### config.mk
export PLATFORM = asap7
export DESIGN_NAME = instr_loader
export DESIGN_NICKNAME = d
export VERILOG_FILES = /design/src/rtl/instr_loader.sv
export SDC_FILE = /design/constraint.sdc
export NUM_CORES = 1
export LEC_CHECK = 0
export BUFFER_PORTS_ARGS = -buffer_cell BUFx2_ASAP7_75t_R
export CAP_MARGIN = 30
export CORE_UTILIZATION = 53
export CORNER = TC
export CTS_BUF_LIST = BUFx8_ASAP7_75t_R BUFx16f_ASAP7_75t_R
export DETAILED_ROUTE_END_ITERATION = 8
export PLACE_DENSITY = 0.78
export SLEW_MARGIN = 20
export SYNTH_ARGS = -nofsm -noshare
export SYNTH_HDL_FRONTEND = slang
export SYNTH_SLANG_ARGS = --single-unit
### constraint.sdc
# times in ps, capacitances in fF
create_clock -name clk -period 390 [get_ports clk]
set_clock_uncertainty 5 [all_clocks]
set_input_delay 78 -clock clk [delete_from_list [all_inputs] [get_ports clk]]
set_output_delay 78 -clock clk [all_outputs]
set_load 3 [all_outputs]
### src/rtl/instr_loader.sv
`default_nettype none
// ============================================================================
// Module   : instr_loader
// Purpose  : Boot loader turning a UART byte stream into instruction-memory
//            word writes; holds the core in reset until the image is loaded.
// Revision : 1.0 - initial release
// ============================================================================
module instr_loader #(
    parameter int DATA_WIDTH     = 32,
    parameter int ADDR_WIDTH     = 32,
    parameter int MEM_SIZE       = 512,
    parameter int CNT_WIDTH      = 16,
    parameter int TIMEOUT_CYCLES = 1000000
) (
    input  logic                  clk,
    input  logic                  reset,
    input  logic                  rx_valid,
    input  logic [7:0]            rx_byte,
    output logic                  wr_en,
    output logic [ADDR_WIDTH-1:0] wr_addr,
    output logic [DATA_WIDTH-1:0] wr_data,
    output logic                  cpu_reset,
    output logic                  load_done,
    output logic                  load_err
);

    localparam int TO_W = $clog2(TIMEOUT_CYCLES + 1);

    localparam logic [2:0] C_ST_HDR_LO = 3'd0;
    localparam logic [2:0] C_ST_HDR_HI = 3'd1;
    localparam logic [2:0] C_ST_DATA   = 3'd2;
    localparam logic [2:0] C_ST_DONE   = 3'd3;
    localparam logic [2:0] C_ST_ERR    = 3'd4;

    localparam logic [CNT_WIDTH-1:0] C_MEM_SIZE = CNT_WIDTH'(MEM_SIZE);
    localparam logic [TO_W-1:0]      C_TO_LAST  = TO_W'(TIMEOUT_CYCLES - 1);

    logic [2:0]            r_state;
    logic [CNT_WIDTH-1:0]  r_count;
    logic [CNT_WIDTH-1:0]  r_word_idx;
    logic [1:0]            r_byte_idx;
    logic [DATA_WIDTH-1:0] r_asm;
    logic [TO_W-1:0]       r_to_cnt;

    logic [CNT_WIDTH-1:0]  w_hdr_count;
    logic [CNT_WIDTH-1:0]  w_word_next;
    logic [DATA_WIDTH-1:0] w_word;

    assign w_hdr_count = CNT_WIDTH'({rx_byte, r_count[7:0]});
    assign w_word_next = r_word_idx + CNT_WIDTH'(1);
    // Bytes shift in from the top so the first byte ends up in [7:0].
    assign w_word      = {rx_byte, r_asm[DATA_WIDTH-1:8]};

    always_ff @(posedge clk) begin
        if (reset) begin
            r_state    <= C_ST_HDR_LO;
            r_count    <= '0;
            r_word_idx <= '0;
            r_byte_idx <= '0;
            r_asm      <= '0;
            r_to_cnt   <= '0;
            wr_en      <= 1'b0;
            wr_addr    <= '0;
            wr_data    <= '0;
            cpu_reset  <= 1'b1;
            load_done  <= 1'b0;
            load_err   <= 1'b0;
        end else begin
            wr_en <= 1'b0;
            case (r_state)
                C_ST_HDR_LO: begin
                    if (rx_valid) begin
                        r_count <= CNT_WIDTH'(rx_byte);
                        r_state <= C_ST_HDR_HI;
                    end
                end
                C_ST_HDR_HI: begin
                    if (rx_valid) begin
                        r_count    <= w_hdr_count;
                        r_word_idx <= '0;
                        r_byte_idx <= '0;
                        r_to_cnt   <= '0;
                        if (w_hdr_count == '0) begin
                            r_state   <= C_ST_DONE;
                            load_done <= 1'b1;
                            cpu_reset <= 1'b0;
                        end else if (w_hdr_count > C_MEM_SIZE) begin
                            r_state  <= C_ST_ERR;
                            load_err <= 1'b1;
                        end else begin
                            r_state <= C_ST_DATA;
                        end
                    end
                end
                C_ST_DATA: begin
                    if (rx_valid) begin
                        r_to_cnt   <= '0;
                        r_asm      <= w_word;
                        r_byte_idx <= r_byte_idx + 2'd1;
                        if (r_byte_idx == 2'd3) begin
                            wr_en      <= 1'b1;
                            wr_data    <= w_word;
                            wr_addr    <= ADDR_WIDTH'({r_word_idx, 2'b00});
                            r_word_idx <= w_word_next;
                            // DONE state releases the core one cycle after this pulse.
                            if (w_word_next == r_count) begin
                                r_state <= C_ST_DONE;
                            end
                        end
                    end else if (r_to_cnt == C_TO_LAST) begin
                        r_state  <= C_ST_ERR;
                        load_err <= 1'b1;
                    end else begin
                        r_to_cnt <= r_to_cnt + TO_W'(1);
                    end
                end
                C_ST_DONE: begin
                    load_done <= 1'b1;
                    cpu_reset <= 1'b0;
                end
                C_ST_ERR: begin
                    load_err  <= 1'b1;
                    cpu_reset <= 1'b1;
                end
                default: begin
                    r_state <= C_ST_HDR_LO;
                end
            endcase
        end
    end

endmodule
`default_nettype wire

== Word level (Yosys, flattened, before mapping) ==
Cells that the tools add are included.

* Add/sub/neg operators: 3
* Order comparisons: 1
* Equality and inequality tests: 20
* Mux-type cells: 36
* Bitwise logic cells: 4
* Reduce and logical (&&, ||, !) cells: 20

{| class="wikitable"
|+ Operators by type and width
! cell !! count
|-
| 16-bit two-way mux || 5
|-
| 16-bit case mux with 2 select lines || 2
|-
| 20-bit two-way mux || 3
|-
| 20-bit case mux with 2 select lines || 1
|-
| 3-bit two-way mux || 8
|-
| 3-bit AND reduction || 7
|-
| 20-bit by 1-bit adder with 20-bit output (second input constant) || 1
|-
| 20-bit == test (second input constant) || 1
|-
| 2-bit inequality test (second input constant) || 9
|-
| 16-bit by 1-bit adder with 16-bit output (second input constant) || 1
|-
| 16-bit == test || 1
|-
| 16-bit by 10-bit greater-than comparator with 1-bit output (second input constant) || 1
|-
| 16-bit logical NOT || 1
|-
| 3-bit inequality test (second input constant) || 4
|-
| 3-bit case mux with 4 select lines || 1
|-
| 6-bit AND reduction || 2
|-
| 1-bit two-way mux || 10
|-
| 3-bit by 2-bit == test with 1-bit output (second input constant) || 2
|-
| 1-bit case mux with 3 select lines || 2
|-
| 2-bit nonzero test || 3
|-
| 3-bit nonzero test || 2
|-
| 2-bit two-way mux || 2
|-
| 1-bit inverter || 4
|-
| 2-bit case mux with 2 select lines || 1
|-
| other kinds (10) || 10
|}

* Register bits: 141
* Bits of input ports: 11
* Word-level logic and storage cells: 97

== Logic depth before layout (Yosys ltp) ==
Gate-level depths: netlist of run 1.

* Word-level depth: 6
* Mapped depth: 10

== Least setup slack after synthesis of run 1 ==
Ideal clock, no wire load.

* Path kind: register -> register
* Start point: reg r_word_idx[4]
* End point: reg r_state[0]
* Library setup time: 20.3 ps
* Data arrival time: 376.0 ps
* Slack: -11.3 ps
* Cell stages (with the launch flop): 9
* Path buffers: 1
* Cell sequence: DFFHQNx1 -> OR5x1 -> OR5x1 -> BUFx6f -> OR3x1 -> AO32x1 -> OR5x1 -> OA21x2 -> AOI221x1

* Cells in the longest elaborated chain, start to end: 4

{| class="wikitable"
|+ Ends and longest elaborated chain
! item !! RTL line !! text
|-
| from (decl) || 40 || <nowiki>logic [CNT_WIDTH-1:0] r_word_idx;</nowiki>
|-
| from (signal assigned) || 104 || <nowiki>r_word_idx <= w_word_next;</nowiki>
|-
| 16-bit by 1-bit adder with 16-bit output || 50 || <nowiki>assign w_word_next = r_word_idx + CNT_WIDTH'(1);</nowiki>
|-
| 16-bit == test || 106 || <nowiki>if (w_word_next == r_count) begin</nowiki>
|-
| 3-bit inequality test (no source line) || - ||
|-
| 6-bit AND reduction (no source line) || - ||
|-
| to (signal assigned) || 56 || <nowiki>r_state <= C_ST_HDR_LO;</nowiki>
|-
| to (signal assigned) || 107 || <nowiki>r_state <= C_ST_DONE;</nowiki>
|-
| to (signal assigned) || 111 || <nowiki>r_state <= C_ST_ERR;</nowiki>
|-
| to (decl) || 38 || <nowiki>logic [2:0] r_state;</nowiki>
|}

No other way between the ends.
A chain may end at the register's enable or synchronous reset.

== Worst setup path after layout of run 1 ==
* Start point: reg r_word_idx[3]
* End point: reg r_state[2]

The elaborated chain is that of the path after synthesis.

==> results of run 1 <==
layout make-up:
type                       count  area, µm²  share of cell area
multi-input combinational    427       45.3               0.426
sequential                   133       38.8               0.364
clock buffer                  25       7.29              0.0685
timing repair buffer          87       6.94              0.0652
inverter                      91       3.99              0.0375
tap                           96       2.80              0.0263
tie                           16      0.700             0.00658
clock inverter                 7      0.554             0.00521
logic make-up (layout without fill, tap and decap cells):
logic type,count (synthesis),after routing,synth area share
and+or+nand+nor,218,218,0.213
AOI/OAI and AO/OA,181,181,0.229
buffers and inverters,148,210,0.0889
DFF,133,133,0.420
xor gates and xnor gates,28,28,0.0486
other,1,16,0.000473
stage by stage:
| step | instances | area, µm² | TNS [ps] |
|---|---|---|---|
| 2_1_floorplan | 724 | 93.0 | -19.9 |
| 6_report | 882 | 106 | 0 |
| 3_3_place_gp | 847 | 98.3 | 0 |
| 4_1_cts | 879 | 106 | 0 |
| 3_5_place_dp | 847 | 98.3 | 0 |
| 5_1_grt | 882 | 106 | -0.0365 |
power by group through the flow:
stage	registers [µW]	clock network [µW]	logic, µW
after floorplan	466	0	127
after global placement	470	0	135
after detailed placement	471	0	137
after CTS	460	594	138
after global routing	461	608	147
final	460	590	140
synth_stat cells:
library cell / instances
AND2x2: 17
AND3x1: 22
AND4x1: 5
AO211x2: 2
AO21x1: 30
AO21x2: 1
AO221x1: 1
AO31x2: 5
AO32x1: 5
AOI211x1: 3
AOI21x1: 12
AOI221x1: 2
BUFx2: 56
BUFx6f: 1
DFFHQNx1: 133
INVx1: 91
NAND2x1: 77
NAND3x1: 1
NOR2x1: 21
NOR3x1: 2
OA211x2: 82
OA21x2: 20
OAI21x1: 17
OAI22x1: 1
OR2x2: 19
OR3x1: 39
OR4x1: 7
OR5x1: 8
TIELOx1: 1
XNOR2x2: 23
XOR2x2: 5
critical path, cell delays in order, from the launching register on:
cell and delay (ps):
DFFHQNx1 57, OR5x1 57, OR5x1 68, OR3x1 41, XNOR2x2 29, OR5x1 51
BUFx3 24, OAI21x1 11, AO21x2 22
worst max-delay path by stage:
stage / end / slack, ps
after floorplan: r_state[0]$_SDFFE_PP0P_ / -7
after global placement: r_state[2]$_SDFFE_PP0P_ / 21
after detailed placement: r_state[0]$_SDFFE_PP0P_ / 15
after CTS: r_state[0]$_SDFFE_PP0P_ / 7
after global routing: r_state[1]$_SDFFE_PP0P_ / -0.04
final: r_state[2]$_SDFFE_PP0P_ / 10
registers in the layout, summed over array words and instances, names as in the netlist:
| name | count |
|---|---|
| wr_data | 32 |
| r_asm | 24 |
| r_to_cnt | 20 |
| r_count | 16 |
| r_word_idx | 16 |
| wr_addr | 16 |
| r_state | 3 |
| r_byte_idx | 2 |
| cpu_reset | 1 |
| load_done | 1 |
| load_err | 1 |
| wr_en | 1 |
metal layers:
layer  global-route usage  vias up  wire [µm]
M5                 0.0359        0         75
M3                  0.192      354        872
M1                      -     2503          -
M4                 0.0283       79        153
M6                      0        0          0
M2                  0.202     3432        631
M7                      0        -          0
cell usage in the layout (no fill, tap or decap):
master	count
AND4x1	5
OR4x1	7
NOR3x1	2
BUFx16f	20
AND3x1	22
INVx6	1
XOR2x2	5
AND2x2	17
OR5x1	8
TIELOx1	16
BUFx6f	4
AO211x2	2
NAND3x1	1
OR2x2	19
OA211x2	82
BUFx8	5
INVx2	3
AO21x2	1
AO31x2	5
AOI21x1	12
INVx3	3
NOR2x1	21
OAI22x1	1
INVx5	1
BUFx2	62
AO221x1	1
XNOR2x2	23
AO21x1	30
AOI221x1	2
NAND2x1	77
AOI211x1	3
AO32x1	5
INVx1	90
OAI21x1	17
OR3x1	39
DFFHQNx1	133
OA21x2	20
BUFx3	21
what timing repair did:
| item | in CTS | in global routing |
|---|---|---|
| setup buffers | 0 | 3 |
| hold endpoints to repair | 0 | 0 |
| endpoints found under the setup margin | 0 | 3 |
==> flow_summary.toml, run 1 <==
[layout]
final_nets = 784
antenna_cells = 0
fin_util = 0.623
drive_above_1_share = 0.374
num-fill-cells = 838
area.growth.synth_to_final_pct = 15.2

[routing]
drt-total-wl_um = 1730
drc = 0
via_per_inst = 7.22
first_pass_iters = 3
drt_iter0_markers = 190
via_count = 6368
routedWlPerCell_um = 1.96
ant_nets = 0

[grt]
gr-total-overflow = 0
grt_max_degree = 45
grt_pass1_wl_um = 2800
grtUsageTotal = 0.0940
grt_pass1_vias = 5838

[floorplan]
ios = 79
std_cell_rows = 48
dieArea_um2 = 231
die_w_um = 15.2
die_h_um = 15.2
initial_core_util = 0.541
fp.coreArea_um2 = 171

[sta]
slew_violations = 0
relSlewSlack = 0.559
post-route-period-util = 0.973
worst_slew_pin_slew_ps = 141
setup_viol = 0
setup_ws_ps = 10.5
period_minus_slack_ps = 380
fmax_mhz = 2640
hold_slack_ps = 35.0
finalHoldViolCount = 0

[outcome]
status = "complete, no violations"

[min_path]
hold_depth = 2
hold_start = "reset"
hold_path_end = "load_done$_SDFFE_PP0P_"
hold_path_class = "primary input to flop"

[yosys]
synth.distinct_cells = 31
synth_cells = 709
synthTopCellsByArea = "DFFHQNx1 42%, OA211x2 10%, NAND2x1 7.3%"
yosys_register_bits = 133
yosysTopAreaCellShare = 0.420
synth_seq_area_share = 0.420
avgSynthCellArea_um2 = 0.130
ys.warnings.count = 1
syn_area_um2 = 92.4
yosys.area.top_type = "DFFHQNx1"

[power_and_ir_drop]
p_total_uw = 1190
power.density_nw_per_um2 = 11200
pwr-share-seq = 0.386
switching_share = 0.239
switching_power_uw = 285
leakage_uw = 0.106
ir_worst_vdd_uv = 3600
combPwrFrac = 0.118
p_clk_frac = 0.496
p_int_uw = 906

[worst_setup_path]
reg2reg_to = "r_state[2]$_SDFFE_PP0P_"
start_kind = "flop"
required_ps = 448
path_max_fanout = 7
r2r_start = "r_word_idx[3]$_SDFFE_PP0P_"
r2r_slack_ps = 10
crit_start = "r_word_idx[3]$_SDFFE_PP0P_"
worstSetupPathType = "flop to flop"
cp-end-kind = "flop"
reg2reg_depth = 8
critPathArrivalTime_ps = 438

[clock_network]
htreeDepth = 4
clkLatencyLatePin_ps = 78
cts_resized = 0
cts_hold_buf = 0
path_clk_slew_ps = 12
cts_buffer_depth = 2
cts-root-buf = "BUFx8"
cts_tree = "built"
numClockSinks = 133
cts_buffers = 17

[placed_design]
numPortBuffers = 62
finalWeightedCongestion = 0.557
hpwlAfterDp_um = 1230
dp_slack_ps = 14.9

[job]
maxCapViolCount = 0
(Power assumes the default switching activity.)
==> run 2, diff against run 1 <==
PLACE_DENSITY = not set   (was 0.78)
PLACE_DENSITY_LB_ADDON = 0.2   (was not set)
==> flow_summary.toml, run 2 (same netlist as run 1, synthesis figures left out) <==
[layout]
final_common_cell = "DFFHQNx1"
final_nets = 777
largest_reg_flops = 32
final_cell_mix = "133 x DFFHQNx1, 90 x INVx1, 82 x OA211x2"
reg.largest.list = "wr_data x32, r_asm x24, r_to_cnt x20"
final_cells = 875
fin_util = 0.618
area.growth.synth_to_final_pct = 14.3
antenna_cells = 0
num-fill-cells = 872
largest-register = "wr_data"
drive_above_1_share = 0.370

[clock_network]
numClockSinks = 133
cts-root-buf = "BUFx8"
cts_buffer_depth = 2
clkLatencyLatePin_ps = 78
path_clk_slew_ps = 13
cts_hold_buf = 0
cts_tree = "built"
htreeDepth = 4
cts_buffers = 17

[routing]
routedWlPerCell_um = 1.95
wirelength_m2_um = 692
first_pass_iters = 4
routed-wl-m4_um = 168
via_count = 6284
maxUsedRoutingLayer = "M5"
m3_length_um = 805
ant_nets = 0
drt-total-wl_um = 1710
drt_iter0_markers = 184
drc = 0
via_per_inst = 7.18

[sta]
period_minus_slack_ps = 383
slew_violations = 0
finalHoldViolCount = 0
post-route-period-util = 0.983
relSlewSlack = 0.575
worst_slew_pin_slew_ps = 136
fmax_mhz = 2610
setup_viol = 0

[grt]
grt_pass1_vias = 5747
grt_pass1_wl_um = 2740
gr-total-overflow = 0
grt_max_degree = 55
grtUsageTotal = 0.0918

[worst_setup_path]
cp-end-kind = "flop"
crit_chain = "OR5x1 -> OR5x2 -> OR3x1 -> XNOR2x2 -> OR5x1 -> OA211x2 -> AO21x2"
critical_path_buf_inv_count = 0
cpMaxStageDelayCell = "OR5x2"
crit_family = "simple AND/OR/NAND/NOR gates"
cpPeakStageDelay_ps = 75
start_kind = "flop"
critPathArrivalTime_ps = 448
r2r_slack_ps = 7
path_max_fanout = 8
required_ps = 455
worstSetupPathType = "flop to flop"
crit_path_frequent_cell = "OR5x1"

[power_and_ir_drop]
leakage_uw = 0.104
power.density_nw_per_um2 = 11000
ir_worst_vdd_uv = 3840

[outcome]
status = "complete, no violations"

[placed_design]
numPortBuffers = 62
placed_cells = 842
hpwlAfterDp_um = 1260
finalWeightedCongestion = 0.537

[min_path]
hold_path_class = "primary input to flop"

[floorplan]
die_w_um = 15.2
fp.coreArea_um2 = 171
ios = 79
initial_core_util = 0.541
dieArea_um2 = 231
die_h_um = 15.2
std_cell_rows = 48

[job]
maxCapViolCount = 0
## run 2: timing repair
item / 4_1_cts / 5_1_grt
setup buffers: 0 / 1
resized for setup: 1 / 2
endpoints found under the setup margin: 1 / 3
pin swaps: 1 / 3
## run 2: final timing paths
check	from	to	depth (start not counted)
setup / recovery	r_word_idx[4]$_SDFFE_PP0P_	r_state[2]$_SDFFE_PP0P_	7
hold / removal	rx_byte[7]	r_count[7]$_SDFFE_PP0P_	2
setup reg to reg	r_word_idx[4]$_SDFFE_PP0P_	r_state[2]$_SDFFE_PP0P_	7
hold reg to reg	load_done$_SDFFE_PP0P_	load_done$_SDFFE_PP0P_	1
## run 2: per-layer routing
metal	vias to the layer above	GRT usage
M5	0	0.0245
M6	0	0
M1	2489	-
M7	-	0
M4	53	0.0332
M2	3416	0.215
M3	326	0.177
## run 2: final cells by class
class | count | area, µm² | share of cell area
clock buffer | 21 | 6.44 | 0.0610
clock inverter | 11 | 1.20 | 0.0113
inverter | 91 | 3.99 | 0.0378
multi-input combinational | 427 | 45.4 | 0.430
sequential | 133 | 38.8 | 0.367
tap | 96 | 2.80 | 0.0265
tie | 16 | 0.700 | 0.00663
timing repair buffer | 80 | 6.33 | 0.0599
## run 2: report_power, final
| group | internal [µW] | switching [µW] |
|---|---|---|
| Clock | 363 | 202 |
| Combinational | 65.5 | 70.3 |
| Sequential | 439 | 22.0 |
| Total | 868 | 294 |
## run 2: metrics by stage
| step | setup WS [ps] | TNS [ps] | hold slack [ps] | total power [µW] | area [µm²] |
|---|---|---|---|---|---|
| final | 6.67 | 0 | 39.2 | 1160 | 106 |
| after global routing | -0.703 | -0.703 | 36.2 | 1190 | 106 |
| after CTS | 0.578 | 0 | 36.8 | 1160 | 105 |
| after detailed placement | 5.83 | 0 | 51.0 | 607 | 97.8 |
| after global placement | 11.7 | 0 | 48.6 | 605 | 97.8 |
| after floorplan | -6.68 | -19.9 | 47.0 | 593 | 93.0 |
==> run 3, diff against run 2 <==
BUFFER_PORTS_ARGS = not set   (was -buffer_cell BUFx2_ASAP7_75t_R)
CELL_PAD_IN_SITES_DETAIL_PLACEMENT = 1   (was not set)
CELL_PAD_IN_SITES_GLOBAL_PLACEMENT = 2   (was not set)
CORE_UTILIZATION = 38   (was 53)
DONT_BUFFER_PORTS = 1   (was not set)
REMOVE_ABC_BUFFERS = 1   (was not set)
==> flow_summary.toml, run 3 (same netlist as run 1, synthesis figures left out) <==
[sta]
period_minus_slack_ps = 383
post-route-period-util = 0.981
finalHoldViolCount = 0
slew_violations = 0
setup_viol = 0
setup_ws_ps = 7.37
worst_slew_pin_slew_ps = 141
fmax_mhz = 2610
relSlewSlack = 0.561
rsz0062_at_grt = "false"

[grt]
gr-total-overflow = 0
grt_pass1_wl_um = 2980
grt_max_degree = 63
grtUsageTotal = 0.0764
grt_pass1_vias = 5798

[floorplan]
initial_core_util = 0.386
die_w_um = 17.6
die_h_um = 17.6
fp.coreArea_um2 = 239
std_cell_rows = 57
dieArea_um2 = 309
ios = 79

[clock_network]
cts_buffer_depth = 2
cts_tree = "built"
htreeDepth = 4
postCtsSetupRepairBufs = 0
clkLatencyLatePin_ps = 78
cts_buffers = 17
path_clk_slew_ps = 13
numClockSinks = 133
cts-root-buf = "BUFx8"

[routing]
via_per_inst = 7.21
drt-total-wl_um = 1940
drc = 0
ant_nets = 0
via_count = 6052
first_pass_iters = 4
drt_iter0_markers = 147
routedWlPerCell_um = 2.31

[worst_setup_path]
required_ps = 455
worstSetupPathType = "flop to flop"
critPathArrivalTime_ps = 447
crit_family = "simple AND/OR/NAND/NOR gates"
critical_path_buf_inv_count = 1
start_kind = "flop"
crit_chain = "OR5x1 -> BUFx3 -> OR4x1 -> OR2x2 -> XNOR2x2 -> OR5x1 -> OA211x2 -> AO21x2"
cpPeakStageDelay_ps = 61
cpMaxStageDelayCell = "OR5x1"
cp-end-kind = "flop"
crit_path_frequent_cell = "OR5x1"
path_max_fanout = 4

[layout]
area.growth.synth_to_final_pct = 11.4
multiInputGateArea_um2 = 45.5
largest_reg_flops = 32
seq_area_um2 = 38.8
final_nets = 724
reg.largest.list = "wr_data x32, r_asm x24, r_to_cnt x20"
final_cell_mix = "133 x DFFHQNx1, 90 x INVx1, 82 x OA211x2"
final_common_cell = "DFFHQNx1"
antenna_cells = 0
largest-register = "wr_data"
num-fill-cells = 1399
fin_util = 0.430
drive_above_1_share = 0.321

[power_and_ir_drop]
switching_power_uw = 297
power.density_nw_per_um2 = 11400
combPwrFrac = 0.115
leakage_uw = 0.0987
ir_worst_vdd_uv = 4090
p_int_uw = 875
pwr-share-seq = 0.393
p_clk_frac = 0.492
switching_share = 0.253

[placed_design]
dp_slack_ps = 9.96
finalWeightedCongestion = 0.546
numPortBuffers = 0
hpwlAfterDp_um = 1340

[job]
maxCapViolCount = 0

[outcome]
status = "complete, no violations"

[min_path]
hold_path_class = "primary input to flop"
[run 3: changes by cell type in the layout (fill, tap and decap cells not counted)]
cell          change
BUFx2            -61
BUFx3             +7
INVx5             -2
BUFx8             +1
CKINVDCx5p33      +1
CKINVDCx6p67      +1
INVx2             -1
INVx3             -1
OR5x1             +1
[run 3: area by class of cell]
cell class              instances  share of cell area
repair buffers                 26              0.0242
flip-flops and latches        133               0.377
tie cells                      16             0.00680
clock inverters                 9              0.0149
clock buffers                  22              0.0643
well taps                     114              0.0323
multi-input cells             428               0.442
inverters                      91              0.0388
[run 3: final timing paths]
check / start / endpoint / slack, ps / cells past startpoint
setup / recovery: r_word_idx[4]$_SDFFE_PP0P_ / r_state[2]$_SDFFE_PP0P_ / 7 / 8
hold / removal: rx_byte[5] / r_asm[29]$_SDFFE_PP0P_ / 13 / 1
setup reg to reg: r_word_idx[4]$_SDFFE_PP0P_ / r_state[2]$_SDFFE_PP0P_ / 7 / 8
hold reg to reg: load_done$_SDFFE_PP0P_ / load_done$_SDFFE_PP0P_ / 50 / 1
[run 3: power by group through the flow]
stage          Clock, µW  Sequential, µW  Combinational (µW)
6_report             577             460                 134
5_1_grt              596             461                 142
4_1_cts              583             460                 135
3_5_place_dp           0             471                 133
3_3_place_gp           0             471                 132
2_1_floorplan          0             470                 113
[run 3: through the flow]
stage	instances	area (µm²)	hold WS [ps]	setup TNS, ps	total power [µW]
3_5_place_dp	806	94.6	49.2	0	604
2_1_floorplan	667	88.8	46.0	-15690	583
6_report	839	103	12.7	0	1170
4_1_cts	838	103	10.4	0	1180
5_1_grt	839	103	9.70	0	1200
3_3_place_gp	806	94.6	48.1	0	603
[run 3: timing repair]
item                                    CTS  global route
hold buffers                              1             0
endpoints found under the setup margin    0             3
gates resized for setup                   0             1
hold endpoints to repair                  7             0
[run 3: layer usage]
metal	share of wire	wire [µm]	vias to the layer above	track usage
M5	0.037	71	0	0.0242
M4	0.069	133	62	0.0223
M6	0	0	0	0
M3	0.48	937	229	0.157
M7	0	0	-	0
M2	0.41	794	3375	0.169
M1	-	-	2386	-
